<file path="src/rtl/tib_loader_pkg.sv">
// Shared types and constants for the TIB line loader.
package tib_loader_pkg;

  typedef enum logic [1:0] {L_IDLE, L_WR, L_TERM, L_RDY} tib_state_t;
  typedef enum logic [1:0] {R_IDLE, R_START, R_DATA, R_STOP} rx_state_t;
  typedef enum logic [1:0] {C_EOL, C_ERASE, C_PRINT} char_class_t;

  localparam logic [7:0] ASC_CR  = 8'h0D;
  localparam logic [7:0] ASC_LF  = 8'h0A;
  localparam logic [7:0] ASC_BS  = 8'h08;
  localparam logic [7:0] ASC_DEL = 8'h7F;
  localparam logic [7:0] ASC_SPC = 8'h20;

  // Line-editing role of a received character.
  function automatic char_class_t classify(input logic [7:0] c);
    if (c == ASC_CR || c == ASC_LF) return C_EOL;
    if (c == ASC_BS || c == ASC_DEL) return C_ERASE;
    return C_PRINT;
  endfunction

  // Control characters that are not edit commands are stored as spaces.
  function automatic logic [7:0] sanitize(input logic [7:0] c);
    return (c < ASC_SPC) ? ASC_SPC : c;
  endfunction

endpackage

</file>
<file path="src/rtl/tib_loader_if.sv">
// Memory write port and line handoff between the loader and eJ32.
interface tib_loader_if #(parameter int ASZ = 17);
  logic           mem_we;
  logic [ASZ-1:0] mem_addr;
  logic [7:0]     mem_data;
  logic           mem_gnt;
  logic           line_rdy;
  logic [ASZ-1:0] line_len;
  logic           line_ack;

  modport master (
    output mem_we, mem_addr, mem_data, line_rdy, line_len,
    input  mem_gnt, line_ack
  );

  modport slave (
    input  mem_we, mem_addr, mem_data, line_rdy, line_len,
    output mem_gnt, line_ack
  );
endinterface

</file>
<file path="src/rtl/tib_loader_uart_rx.sv">
// 8N1 UART receiver: synchroniser, down-counting bit timer, LSB-first shifter.
module uart_rx
  import tib_loader_pkg::*;
#(
  parameter int DIV = 434
) (
  input  logic       clk,
  input  logic       rst_n,
  input  logic       rx,
  output logic       byte_vld,
  output logic [7:0] rx_byte,
  output logic       ferr
);

  localparam int CW = $clog2(DIV);
  localparam logic [CW-1:0] BIT_LD  = CW'(DIV - 1);
  localparam logic [CW-1:0] HALF_LD = CW'(DIV / 2 - 1);

  rx_state_t     state, state_nxt;
  logic [2:0]    sync;
  logic [CW-1:0] cnt, cnt_val;
  logic          cnt_ld;
  logic [2:0]    bitn;
  logic          shift;
  logic          rx_s, fall, tick;

  // sync[1] is the synchronised line; sync[2] its previous value for edge detect.
  assign rx_s = sync[1];
  assign fall = sync[2] & ~sync[1];
  assign tick = (cnt == '0);

  // Synchroniser chain, idles high so reset does not look like a start bit.
  always_ff @(posedge clk or negedge rst_n) begin
    if (!rst_n) sync <= 3'b111;
    else        sync <= {sync[1:0], rx};
  end

  // Receiver state register.
  always_ff @(posedge clk or negedge rst_n) begin
    if (!rst_n) state <= R_IDLE;
    else        state <= state_nxt;
  end

  // Next state, timer reloads and sample strobes.
  always_comb begin
    state_nxt = state;
    cnt_ld    = 1'b0;
    cnt_val   = BIT_LD;
    shift     = 1'b0;
    byte_vld  = 1'b0;
    ferr      = 1'b0;
    case (state)
      R_IDLE: begin
        if (fall) begin
          state_nxt = R_START;
          cnt_ld    = 1'b1;
          cnt_val   = HALF_LD;
        end
      end
      R_START: begin
        if (tick) begin
          if (!rx_s) begin
            state_nxt = R_DATA;
            cnt_ld    = 1'b1;
          end else begin
            state_nxt = R_IDLE;
          end
        end
      end
      R_DATA: begin
        if (tick) begin
          shift  = 1'b1;
          cnt_ld = 1'b1;
          if (bitn == 3'd7) state_nxt = R_STOP;
        end
      end
      R_STOP: begin
        if (tick) begin
          state_nxt = R_IDLE;
          if (rx_s) byte_vld = 1'b1;
          else      ferr     = 1'b1;
        end
      end
      default: state_nxt = R_IDLE;
    endcase
  end

  // Bit timer, bit index and data shifter.
  always_ff @(posedge clk or negedge rst_n) begin
    if (!rst_n) begin
      cnt     <= '0;
      bitn    <= '0;
      rx_byte <= '0;
    end else begin
      if (cnt_ld)    cnt <= cnt_val;
      else if (!tick) cnt <= cnt - 1'b1;
      if (state == R_START) bitn <= '0;
      else if (shift)       bitn <= bitn + 3'd1;
      if (shift) rx_byte <= {rx_s, rx_byte[7:1]};
    end
  end

endmodule

</file>
<file path="src/rtl/tib_loader.sv">
// Edits UART characters into a line in the TIB and hands it to eJ32.
//
// state  | meaning
// L_IDLE | classify the pending byte, if any
// L_WR   | writing a printable byte at TIB+len, waiting for grant
// L_TERM | writing the 0x00 terminator at TIB+len, waiting for grant
// L_RDY  | line complete, waiting for line_ack; incoming bytes dropped
module tib_loader
  import tib_loader_pkg::*;
#(
  parameter int TIB    = 'h1000,
  parameter int TIB_SZ = 'h100,
  parameter int ASZ    = 17,
  parameter int DIV    = 434
) (
  input  logic              clk,
  input  logic              rst_n,
  input  logic              rx,
  tib_loader_if.master      bus,
  output logic              ovf,
  output logic              ferr
);

  localparam logic [ASZ-1:0] LEN_MAX  = ASZ'(TIB_SZ - 1);
  localparam logic [ASZ-1:0] TIB_BASE = ASZ'(TIB);

  tib_state_t     state, state_nxt;
  logic [ASZ-1:0] len, len_nxt;
  logic [7:0]     wr_byte, wr_nxt;
  logic           pend_full;
  logic [7:0]     pend_byte;
  logic           take, drop, clr, accept;
  logic           byte_vld;
  logic [7:0]     rx_byte;

  uart_rx #(.DIV(DIV)) u_rx (
    .clk      (clk),
    .rst_n    (rst_n),
    .rx       (rx),
    .byte_vld (byte_vld),
    .rx_byte  (rx_byte),
    .ferr     (ferr)
  );

  // Line FSM state register.
  always_ff @(posedge clk or negedge rst_n) begin
    if (!rst_n) state <= L_IDLE;
    else        state <= state_nxt;
  end

  // Next state, line length update, byte drops and memory/handoff outputs.
  always_comb begin
    state_nxt = state;
    len_nxt   = len;
    wr_nxt    = wr_byte;
    take      = 1'b0;
    drop      = 1'b0;
    clr       = 1'b0;
    case (state)
      L_IDLE: begin
        if (pend_full) begin
          take = 1'b1;
          case (classify(pend_byte))
            C_EOL: begin
              // Empty line ignored, so CR-LF yields one terminator.
              if (len != '0) state_nxt = L_TERM;
            end
            C_ERASE: begin
              if (len != '0) len_nxt = len - ASZ'(1);
            end
            default: begin
              if (len < LEN_MAX) begin
                wr_nxt    = sanitize(pend_byte);
                state_nxt = L_WR;
              end else begin
                drop = 1'b1;
              end
            end
          endcase
        end
      end
      L_WR: begin
        if (bus.mem_gnt) begin
          len_nxt   = len + ASZ'(1);
          state_nxt = L_IDLE;
        end
      end
      L_TERM: begin
        if (bus.mem_gnt) state_nxt = L_RDY;
      end
      L_RDY: begin
        take = pend_full;
        drop = pend_full | byte_vld;
        if (bus.line_ack) begin
          state_nxt = L_IDLE;
          len_nxt   = '0;
          clr       = 1'b1;
        end
      end
      default: state_nxt = L_IDLE;
    endcase

    // A byte arriving while the holding register stays full is lost.
    accept = byte_vld && (state != L_RDY) && (!pend_full || take);
    if (byte_vld && (state != L_RDY) && pend_full && !take) drop = 1'b1;

    bus.mem_we   = (state == L_WR) || (state == L_TERM);
    bus.mem_addr = bus.mem_we ? (TIB_BASE + len) : '0;
    bus.mem_data = (state == L_WR) ? wr_byte : 8'h00;
    bus.line_rdy = (state == L_RDY);
    bus.line_len = (state == L_RDY) ? len : '0;
  end

  // Line length, write byte, holding register and sticky overflow.
  always_ff @(posedge clk or negedge rst_n) begin
    if (!rst_n) begin
      len       <= '0;
      wr_byte   <= '0;
      pend_full <= 1'b0;
      pend_byte <= '0;
      ovf       <= 1'b0;
    end else begin
      len     <= len_nxt;
      wr_byte <= wr_nxt;
      if (accept) begin
        pend_full <= 1'b1;
        pend_byte <= rx_byte;
      end else if (take) begin
        pend_full <= 1'b0;
      end
      if (clr)       ovf <= 1'b0;
      else if (drop) ovf <= 1'b1;
    end
  end

endmodule
</file>
<file path="src/flat_wrapper.sv">
// flat-port wrapper written by rule: the top's interface ports become plain ports
module tib_loader_flat import tib_loader_pkg::*;
#(
  parameter int TIB    = 'h1000,
  parameter int TIB_SZ = 'h100,
  parameter int ASZ    = 17,
  parameter int DIV    = 434
)
  (clk, rst_n, rx, ovf, ferr, bus_mem_we, bus_mem_addr, bus_mem_data, bus_line_rdy, bus_line_len, bus_mem_gnt, bus_line_ack);
  tib_loader_if #(.ASZ(ASZ)) bus_i ();
  input  logic clk;
  input  logic rst_n;
  input  logic rx;
  output logic ovf;
  output logic ferr;
  output wire logic [$bits(bus_i.mem_we)-1:0] bus_mem_we;
  output wire logic [$bits(bus_i.mem_addr)-1:0] bus_mem_addr;
  output wire logic [$bits(bus_i.mem_data)-1:0] bus_mem_data;
  output wire logic [$bits(bus_i.line_rdy)-1:0] bus_line_rdy;
  output wire logic [$bits(bus_i.line_len)-1:0] bus_line_len;
  input wire logic [$bits(bus_i.mem_gnt)-1:0] bus_mem_gnt;
  input wire logic [$bits(bus_i.line_ack)-1:0] bus_line_ack;
  assign bus_mem_we = bus_i.mem_we;
  assign bus_mem_addr = bus_i.mem_addr;
  assign bus_mem_data = bus_i.mem_data;
  assign bus_line_rdy = bus_i.line_rdy;
  assign bus_line_len = bus_i.line_len;
  assign bus_i.mem_gnt = bus_mem_gnt;
  assign bus_i.line_ack = bus_line_ack;
  tib_loader #(.TIB(TIB), .TIB_SZ(TIB_SZ), .ASZ(ASZ), .DIV(DIV)) u_core (.clk(clk), .rst_n(rst_n), .rx(rx), .bus(bus_i), .ovf(ovf), .ferr(ferr));
endmodule
</file>
<file path="config.mk">
export PLATFORM = ihp-sg13g2
export DESIGN_NAME = tib_loader_flat
export DESIGN_NICKNAME = d
export VERILOG_FILES = /design/src/rtl/tib_loader_pkg.sv /design/src/rtl/tib_loader_if.sv /design/src/rtl/tib_loader_uart_rx.sv /design/src/rtl/tib_loader.sv /design/src/flat_wrapper.sv
export SDC_FILE = /design/constraint.sdc
export NUM_CORES = 1
export LEC_CHECK = 0
export BUFFER_PORTS_ARGS = -buffer_cell sg13g2_buf_1
export CAP_MARGIN = 20
export CORE_ASPECT_RATIO = 1.4
export CORE_MARGIN = 18
export CORE_UTILIZATION = 59
export DETAILED_ROUTE_END_ITERATION = 7
export GPL_TIMING_DRIVEN = 0
export PLACE_DENSITY = 0.82
export SYNTH_ARGS = -nofsm -noshare
export SYNTH_HDL_FRONTEND = slang
export SYNTH_HIERARCHICAL = 1
export SYNTH_SLANG_ARGS = --single-unit
</file>
<file path="constraint.sdc">
create_clock -name clk -period 2.3 [get_ports clk]
set_clock_uncertainty 0.2 [all_clocks]
set_input_delay 0.115 -clock clk [delete_from_list [all_inputs] [get_ports clk]]
set_output_delay 0.115 -clock clk [all_outputs]
set_load 0.01 [all_outputs]
</file>
==> impl_metrics.py, run 1 <==
metrics = {
    "min_path": {
        "hold_class": "in -> reg",
    },
    "clock_tree": {
        "clkTransAtPathRegs_ps": 30,
        "clock_latency_ps": 340,
        "cts_tree": "done",
        "cts-root-buf": "buf_4",
        "h-tree-depth": 4,
        "cts.sinks": 62,
        "cts_buffers": 17,
        "clock_path_buffers": 2,
    },
    "worst_setup_path": {
        "worstPathCellList": "buf_8, buf_1, nor4_2, nand3_1, buf_1, buf_1, a21oi_1, inv_1, or3_1, buf_1, buf_1, buf_1, o21ai_1",
        "end_kind": "flip-flop",
        "crit_fanout": 8,
        "cpMaxStageDelayCell": "nor4_2",
        "regToRegEndpoint": "u_core/wr_byte[3]",
        "crit_family": "buffers and inverters",
        "setup.worst_path.start": "u_core/len[8]",
        "worst-r2r-setup-slack_ps": 150,
        "regToRegStartpoint": "u_core/len[8]",
        "worstPathRequired_ps": 2300,
        "cp-start-kind": "flip-flop",
        "endpoint": "u_core/wr_byte[3]",
        "crit_type": "reg -> reg",
        "worstRegToRegCells": 13,
        "cp_common_cell": "buf_1",
        "cpPeakStageDelay_ps": 250,
        "cp.depth": 13,
        "crit_buf_inv": 8,
        "cp.arrival_ps": 2150,
    },
    "sta": {
        "relSlewSlack": 0.811,
        "drv_fanout": 1,
        "setup_viol_count_final": 0,
        "whs_ps": 52.0,
        "final-hold-violation-count": 0,
        "min_period_ps": 2150,
        "slew_violations": 0,
        "finalCritPeriodShare": 0.934,
        "max_clock_freq_mhz": 465,
        "rsz0062_at_grt": "false",
        "worst-slew-pin-transition_ps": 474,
    },
    "grt": {
        "grt_pass1_vias": 3693,
        "antenna_found_initial": 0,
        "grt_pass1_wl_um": 24100,
        "grt_max_degree": 17,
        "grt_overflow": 0,
        "grt.total_usage": 0.103,
    },
    "route": {
        "dr.pass1.iters": 5,
        "drtIter0Drc": 295,
        "route.metal3.wl_um": 5800,
        "final_antenna_net_count": 0,
        "wire_per_inst_um": 25.9,
        "wl_metal4_um": 1250,
        "vias_per_cell": 6.62,
        "wirelength_um": 15100,
        "num_vias": 3862,
        "drc": 0,
        "wl_metal2_um": 8060,
    },
    "synthesis": {
        "synth.cell_area_sq_um": 7070,
        "synth_fp_nets": 470,
        "synth-main-ff-cell": "dfrbpq_1",
        "ys_seq_area_frac": 0.430,
        "synth_cell_type_count": 32,
        "avgSynthCellArea_sq_um": 15.2,
        "syn_inst": 465,
        "yosysTopAreaCell": "dfrbpq_1",
        "synthTopCellsByArea": "dfrbpq_1 43%, o21ai_1 6.2%, mux2_1 5.6%, and2_1 5.1%, nand2_1 4.0%",
        "ys_warn_count": 5,
        "synth_top_area_frac": 0.430,
        "ys_ff_latch": 62,
    },
    "power_and_ir_drop": {
        "ir_drop_mv": 6.79,
        "p_total_mw": 3.48,
        "power.leakage_nw": 273,
        "powerDensity_nw_per_um2": 420,
    },
    "flow_run": {
        "cap_violations": 0,
    },
    "floorplan": {
        "die_area_sq_um": 21300,
        "start_util": 0.597,
        "design.portCount": 51,
        "tapCellCount": 0,
        "die_w_um": 128,
        "rows": 34,
        "die_h_um": 165,
        "core_area_sq_um": 11800,
    },
    "placement": {
        "io_buffers": 50,
        "gp_congestion": 0.492,
        "hpwlAfterDp_um": 11400,
    },
    "finish": {
        "n_fill_cell": 565,
        "multiInputGateArea_sq_um": 3590,
        "area_growth_pct": 17.2,
        "antenna_cells": 0,
        "final-seq-area_sq_um": 3040,
        "final_net_count": 588,
        "drive_above_1_share": 0.0755,
    },
    "status": {
        "outcome": "complete, but fails checks",
        "violations": "fanout limit",
    },
}
area by class of cell:
type | instances | share of cell area
timing repair buffer | 99 | 0.0956
multi-input combinational | 353 | 0.434
inverter | 20 | 0.0134
clock buffer | 17 | 0.0473
clock inverter | 2 | 0.00131
buffer | 30 | 0.0416
sequential | 62 | 0.367
layout by cell type, fill, tap and decap left out, types with 2 or more instances in the layout:
master,synthesis,final
nor4_1,18,17
inv_1,20,21
and4_1,3,3
o21ai_1,48,48
buf_1,22,106
xnor2_1,6,6
nor2b_1,9,8
a21oi_1,23,23
or2_1,6,6
nand3_1,13,13
buf_8,4,20
nor3_1,18,18
buf_4,3,6
nor4_2,3,4
or3_1,6,6
nor3_2,2,2
and3_1,5,5
a21o_1,9,9
mux2_1,22,22
and2_1,40,40
nor2_1,36,36
or4_1,2,2
nand2_1,39,39
a221oi_1,5,5
nand4_1,10,10
nand2b_1,11,11
dfrbpq_1,62,62
dlygate4sd3_1,0,5
nand3b_1,6,6
buf_2,0,8
a22oi_1,11,11
state kept, by name, summed over array words and instances (netlist names):
register             cells
u_core/u_rx/cnt          9
u_core/u_rx/sync         3
u_core/u_rx/state        2
u_core/len              17
u_core/pend_full         1
u_core/u_rx/bitn         3
u_core/state             2
u_core/ovf               1
u_core/u_rx/rx_byte      8
u_core/wr_byte           8
u_core/pend_byte         8
worst min path at each step:
stage                   startpoint                  end  slack [ps]  cells past startpoint
2_1_floorplan                   rx  u_core/u_rx/sync[0]         -30                      1
3_3_place_gp   u_core/u_rx/sync[0]  u_core/u_rx/sync[1]         -20                      0
3_5_place_dp   u_core/u_rx/sync[0]  u_core/u_rx/sync[1]          -7                      0
4_1_cts                         rx  u_core/u_rx/sync[0]          40                      3
5_1_grt                         rx  u_core/u_rx/sync[0]          40                      3
6_report                        rx  u_core/u_rx/sync[0]          50                      3
cell families after synthesis:
kind of cell,count (synthesis),synth area share
muxes,22,0.0565
and+or+nand+nor,228,0.301
buffers and inverters,50,0.0639
xor gates and xnor gates,7,0.0144
AOI/OAI and AO/OA,96,0.134
DFF,62,0.430
metal layers:
layer	part of all wire	global-route usage
Metal2	0.53	0.291
Metal3	0.38	0.136
Metal4	0.083	0.00292
Metal5	0	0
repair_timing:
action,4_1_cts,5_1_grt
gates resized for setup,9,6
hold endpoints to repair,7,0
setup buffers,2,1
hold buffers,5,0
setup endpoints to repair,24,21
pin swaps,2,1
metrics by stage:
stage / worst slack [ps] / TNS (ps) / util / std cells / instance area, sq um
2_1_floorplan: 611 / 0 / - / 465 / 7070
3_3_place_gp: 269 / 0 / 0.627 / 515 / 7430
3_5_place_dp: -239 / -1760 / 0.652 / 556 / 7730
4_1_cts: 45.6 / 0 / 0.697 / 582 / 8250
5_1_grt: 16.8 / 0 / 0.699 / 583 / 8280
6_report: 151 / 0 / 0.699 / 583 / 8280
power breakdown:
| part | total [mW] | switching (mW) | internal, mW |
|---|---|---|---|
| sequential | 1.76 | 0.102 | 1.66 |
| combinational | 0.882 | 0.520 | 0.362 |
| clock | 0.834 | 0.308 | 0.526 |
| total | 3.48 | 0.930 | 2.55 |
Yosys cell counts, types with 13 or more instances:
library cell  number
a21oi_1           23
and2_1            40
nor2_1            36
buf_1             22
o21ai_1           48
nor4_1            18
nand2_1           39
nor3_1            18
inv_1             20
mux2_1            22
dfrbpq_1          62
nand3_1           13
worst min-delay path, delay by kind of cell:
family | cells | cell delay [ps]
buffers and inverters | 3 | 440
No activity file was read; power rests on OpenSTA's default activity.
==> run 2: changes to the inputs <==
RECOVER_POWER = 100   (was default)
SKIP_LAST_GASP = 1   (was default)
==> run 2 against run 1 <==
Effect of this change:
- the run still ends with fanout limit unresolved
- setup slack better by 7.5 ps
- sequential share of layout area grew 0.10 points
- cell area decreased by 0.28%
- sequential power about the same
- routed wire length increased by 0.27%
- first-iteration DRC count grew 2.4%
- final cell count is 0.34% higher
- combinational power is 1% lower
- critical endpoint is now bus_line_len[11]
- largest power group unchanged
==> impl_metrics.py, run 2 (same netlist as run 1, synthesis figures left out) <==
metrics = {
    "clock_tree": {
        "h-tree-depth": 4,
        "cts_tree": "done",
        "cts.sinks": 62,
        "clock_path_buffers": 2,
        "cts-root-buf": "buf_4",
        "clock_latency_ps": 340,
        "clkTransAtPathRegs_ps": 30,
        "cts_buffers": 17,
    },
    "status": {
        "violations": "fanout limit",
        "outcome": "complete, but fails checks",
    },
    "sta": {
        "finalCritPeriodShare": 0.931,
        "whs_ps": 52.1,
        "fin_tns_setup_ps": 0,
        "worst-slew-pin-transition_ps": 671,
        "setup_viol_count_final": 0,
        "min_period_ps": 2140,
        "relSlewSlack": 0.732,
        "drv_fanout": 1,
        "max_clock_freq_mhz": 467,
        "rsz0062_at_grt": "false",
        "slew_violations": 0,
        "final-hold-violation-count": 0,
    },
    "grt": {
        "grt_pass1_wl_um": 24100,
        "antenna_found_initial": 0,
        "grt_pass1_vias": 3694,
        "grt_overflow": 0,
        "use_metal2": 0.291,
        "grt_max_degree": 17,
        "grt.total_usage": 0.103,
        "use_metal4": 0.00292,
        "top_usage_layer": "Metal2",
        "metal3_usage": 0.136,
    },
    "route": {
        "drtIter0Drc": 302,
        "vias_per_cell": 6.68,
        "drc": 0,
        "wire_per_inst_um": 25.9,
        "final_antenna_net_count": 0,
        "wirelength_um": 15200,
        "dr.pass1.iters": 5,
        "num_vias": 3907,
    },
    "floorplan": {
        "die_w_um": 128,
        "rows": 34,
        "die_area_sq_um": 21300,
        "die_h_um": 165,
        "design.portCount": 51,
        "tapCellCount": 0,
        "start_util": 0.597,
        "core_area_sq_um": 11800,
    },
    "power_and_ir_drop": {
        "ir_drop_mv": 6.73,
        "p_total_mw": 3.47,
        "power.leakage_nw": 273,
        "powerDensity_nw_per_um2": 420,
    },
    "finish": {
        "layout_common_cells": "109 x buf_1, 62 x dfrbpq_1, 48 x o21ai_1",
        "area_growth_pct": 16.8,
        "reg.largest.list": "u_core/len: 17 flops, u_core/u_rx/cnt: 9 flops",
        "drive_above_1_share": 0.0718,
        "registers.top_by_ff_count": "u_core/len",
        "antenna_cells": 0,
        "largest_reg_flops": 17,
        "n_fill_cell": 568,
        "final_net_count": 590,
        "final_common_cell": "buf_1",
        "fin_cells": 585,
    },
    "min_path": {
        "hold_class": "in -> reg",
    },
    "worst_setup_path": {
        "worstPathRequired_ps": 1990,
        "cpMaxStageDelayCell": "dfrbpq_1",
        "crit_fanout": 8,
        "cp-start-kind": "flip-flop",
        "cpPeakStageDelay_ps": 170,
        "worstPathCellList": "buf_1, buf_2, inv_2, nor2_2, buf_2, buf_1, buf_2, buf_1, buf_2, and2_1, buf_1",
        "crit_type": "reg -> out",
        "worst-r2r-setup-slack_ps": 170,
        "cp.arrival_ps": 1830,
        "end_kind": "primary output",
    },
    "placement": {
        "hpwlAfterDp_um": 11400,
        "gp_congestion": 0.492,
        "io_buffers": 50,
        "place_inst": 556,
    },
    "flow_run": {
        "cap_violations": 0,
    },
}
run 2: cell count changes in the layout (fill, tap and decap cells not counted), sizes merged:
cell,before,now
buf,141,143
run 2: worst paths after layout:
kind / from / depth (start not counted) / endpoint
worst max-delay path: u_core/state[0] / 11 / bus_line_len[11]
worst min-delay path: rx / 3 / u_core/u_rx/sync[0]
worst max register to register: u_core/len[8] / 13 / u_core/len[15]
worst min register to register: u_core/u_rx/sync[1] / 0 / u_core/u_rx/sync[2]
max in group asynchronous: rst_n / 7 / u_core/u_rx/rx_byte[0]
min in group asynchronous: rst_n / 3 / u_core/len[9]
run 2: repair_timing:
action | in CTS | in global routing
resized for setup | 8 | 7
hold buffers | 5 | 0
pin swaps | 2 | 3
hold endpoints to repair | 7 | 0
setup buffers | 2 | 3
setup endpoints to repair | 24 | 21
run 2: through the flow:
stage / instance area [sq um] / setup WS (ps) / utilization
final: 8260 / 159 / 0.697
after global routing: 8260 / 16.8 / 0.697
after CTS: 8250 / -1.91 / 0.697
after detailed placement: 7730 / -239 / 0.652
after global placement: 7430 / 269 / 0.627
after floorplan: 7070 / 611 / -
run 2: final cells by class:
type,instances,area (sq um),area share
Timing Repair Buffer,101,807,0.0978
Buffer,30,312,0.0378
Sequential cell,62,3040,0.368
Inverter,20,111,0.0134
Clock inverter,2,10.9,0.00132
Clock buffer,17,392,0.0475
Multi-Input combinational cell,353,3590,0.434
run 2: critical path: cells and delay by family (launching register included):
kind          cells  cell delay, ps
buf+inv           9            1100
flops             1             170
simple gates      2             230
run 2: per-layer routing:
layer | routed length (um) | share of wire
Metal5 | 22 | 0.0015
Metal2 | 8270 | 0.55
Metal4 | 997 | 0.066
Metal3 | 5860 | 0.39
run 2: power by group:
group	total, mW	internal (mW)	switching (mW)
registers	1.76	1.66	0.102
clock network	0.833	0.526	0.307
logic	0.870	0.349	0.521
total	3.47	2.54	0.930
==> run 3: changes to the inputs <==
CORE_UTILIZATION = 53   (was 59)
PLACE_DENSITY = default   (was 0.82)
PLACE_DENSITY_LB_ADDON = 0.2   (was default)
clock period = 1.9 ns   (was 2.3 ns; I/O delays follow)
==> run 3 against run 2 <==
Effect of this change:
- the run still ends with fanout limit unresolved
- sequential power rose by 22%
- final cell count rose by 1.9%
- via count rose by 2.9%
- non-clock buffer count rose by 11
- total power rose by 25%
- sequential cell count did not move
- sequential share of layout area fell by 1.5 points
- register-to-register slack got worse by 120 ps
- die area rose by 8.4%
- cell area rose by 4.4%
- critical endpoint is now u_core/len[14]
- largest power group unchanged
==> impl_metrics.py, run 3 (same netlist as run 1, synthesis figures left out) <==
metrics = {
    "finish": {
        "reg.largest.list": "u_core/len: 17 flops, u_core/u_rx/cnt: 9 flops",
        "drive_above_1_share": 0.119,
        "largest_reg_flops": 17,
        "n_fill_cell": 660,
        "final_core_util": 0.672,
        "antenna_cells": 0,
        "layout_common_cells": "101 x buf_1, 61 x dfrbpq_1, 48 x o21ai_1",
        "area_growth_pct": 22.0,
        "final_common_cell": "buf_1",
        "final-seq-area_sq_um": 3040,
        "registers.top_by_ff_count": "u_core/len",
        "final_net_count": 601,
        "fin_cells": 596,
        "final_design_area_no_fill_sq_um": 8620,
        "multiInputGateArea_sq_um": 3650,
    },
    "floorplan": {
        "core_area_sq_um": 12800,
        "design.portCount": 51,
        "die_h_um": 173,
        "start_util": 0.551,
        "tapCellCount": 0,
        "die_w_um": 134,
        "rows": 35,
        "die_area_sq_um": 23100,
    },
    "placement": {
        "pre_cts_ws_ps": -646,
        "post_dp_cell_area_sq_um": 7730,
        "io_buffers": 50,
        "gp_congestion": 0.476,
        "place_inst": 556,
        "hpwlAfterDp_um": 11600,
    },
    "min_path": {
        "min_path_cells": 3,
        "hold_class": "in -> reg",
        "hold_start": "rx",
        "min_to": "u_core/u_rx/sync[0]",
    },
    "sta": {
        "fin_tns_setup_ps": 0,
        "relSlewSlack": 0.811,
        "whs_ps": 40.4,
        "fin_ws_ps": 51.3,
        "max_clock_freq_mhz": 541,
        "finalCritPeriodShare": 0.973,
        "slew_violations": 0,
        "final-hold-violation-count": 0,
        "setup_viol_count_final": 0,
        "drv_fanout": 1,
        "min_period_ps": 1850,
        "rsz0062_at_grt": "true",
        "worst-slew-pin-transition_ps": 475,
    },
    "worst_setup_path": {
        "regToRegStartpoint": "u_core/len[0]",
        "cp.arrival_ps": 1860,
        "end_kind": "flip-flop",
        "crit_family": "simple AND/OR/NAND/NOR gates",
        "regToRegEndpoint": "u_core/len[14]",
        "worstRegToRegCells": 9,
        "crit_fanout": 8,
        "crit_type": "reg -> reg",
        "worstPathCellList": "buf_1, buf_2, or2_1, nand2_1, nor4_2, nand4_1, o21ai_1, mux2_1, a21o_1",
        "cpPeakStageDelay_ps": 220,
        "worstPathRequired_ps": 1920,
        "cp-start-kind": "flip-flop",
        "cpMaxStageDelayCell": "dfrbpq_1",
        "worst-r2r-setup-slack_ps": 50,
        "crit_buf_inv": 2,
    },
    "power_and_ir_drop": {
        "power_switching_mw": 1.17,
        "swShare": 0.270,
        "power.leakage_nw": 313,
        "powerDensity_nw_per_um2": 503,
        "ir_drop_mv": 4.66,
        "clkPwrFrac": 0.232,
        "comb_power_share": 0.273,
        "power_frac_seq": 0.496,
        "p_total_mw": 4.34,
        "intPower_mw": 3.17,
    },
    "clock_tree": {
        "clock_latency_ps": 330,
        "cts-root-buf": "buf_4",
        "clkTransAtPathRegs_ps": 30,
        "clock_path_buffers": 2,
        "cts.sinks": 62,
        "cts_buffers": 17,
        "cts_tree": "done",
        "h-tree-depth": 4,
    },
    "route": {
        "drtIter0Drc": 344,
        "final_antenna_net_count": 0,
        "dr.pass1.iters": 5,
        "num_vias": 4021,
        "drc": 0,
        "wire_per_inst_um": 25.9,
        "vias_per_cell": 6.75,
        "wirelength_um": 15400,
    },
    "status": {
        "outcome": "complete, but fails checks",
        "violations": "fanout limit",
    },
    "grt": {
        "grt_pass1_vias": 3737,
        "grt_pass1_wl_um": 24800,
        "grt.total_usage": 0.0962,
        "grt_overflow": 0,
        "antenna_found_initial": 0,
        "grt_max_degree": 17,
    },
    "flow_run": {
        "cap_violations": 0,
    },
}
run 3: worst min-delay path: stages:
cell and delay, ps:
dlygate4sd3_1 350, buf_1 70, inv_1 20
run 3: how the worst max path moves through the flow:
stage | from | to | slack [ps] | cells past startpoint
floorplan | u_core/u_rx/cnt[0] | u_core/pend_byte[2] | 210 | 8
global placement | rst_n | u_core/wr_byte[5] | -150 | 1
detailed placement | u_core/len[14] | u_core/len[15] | -650 | 13
CTS | u_core/len[14] | u_core/len[15] | -0.9 | 13
global route | u_core/pend_byte[0] | u_core/len[1] | -40 | 9
finish | u_core/len[0] | u_core/len[14] | 50 | 9
run 3: area by class of cell:
cell class | instances | area share
inverters | 20 | 0.0133
repair buffers | 115 | 0.124
plain buffers | 27 | 0.0398
clock buffers | 17 | 0.0455
clock inverters | 2 | 0.00126
flip-flops and latches | 62 | 0.353
multi-input cells | 353 | 0.424
run 3: routing by layer:
| metal | track usage | wire, um |
|---|---|---|
| Metal4 | 0.0102 | 1430 |
| Metal5 | 0 | 34 |
| Metal3 | 0.121 | 5750 |
| Metal2 | 0.276 | 8230 |
run 3: power groups by stage:
stage / logic (mW) / clock network, mW / registers, mW
global route: 1.30 / 1.08 / 2.17
detailed placement: 1.04 / 0 / 2.16
CTS: 1.11 / 1.02 / 2.14
global placement: 0.927 / 0 / 2.17
floorplan: 0.703 / 0 / 2.13
finish: 1.18 / 1.00 / 2.15
run 3: timing repair:
item,in CTS,in global routing
hold endpoints to repair,7,0
hold buffers,5,0
cloned,0,0
setup endpoints to repair,64,53
gates resized for setup,36,26
setup buffers,10,9
pin swaps,10,12
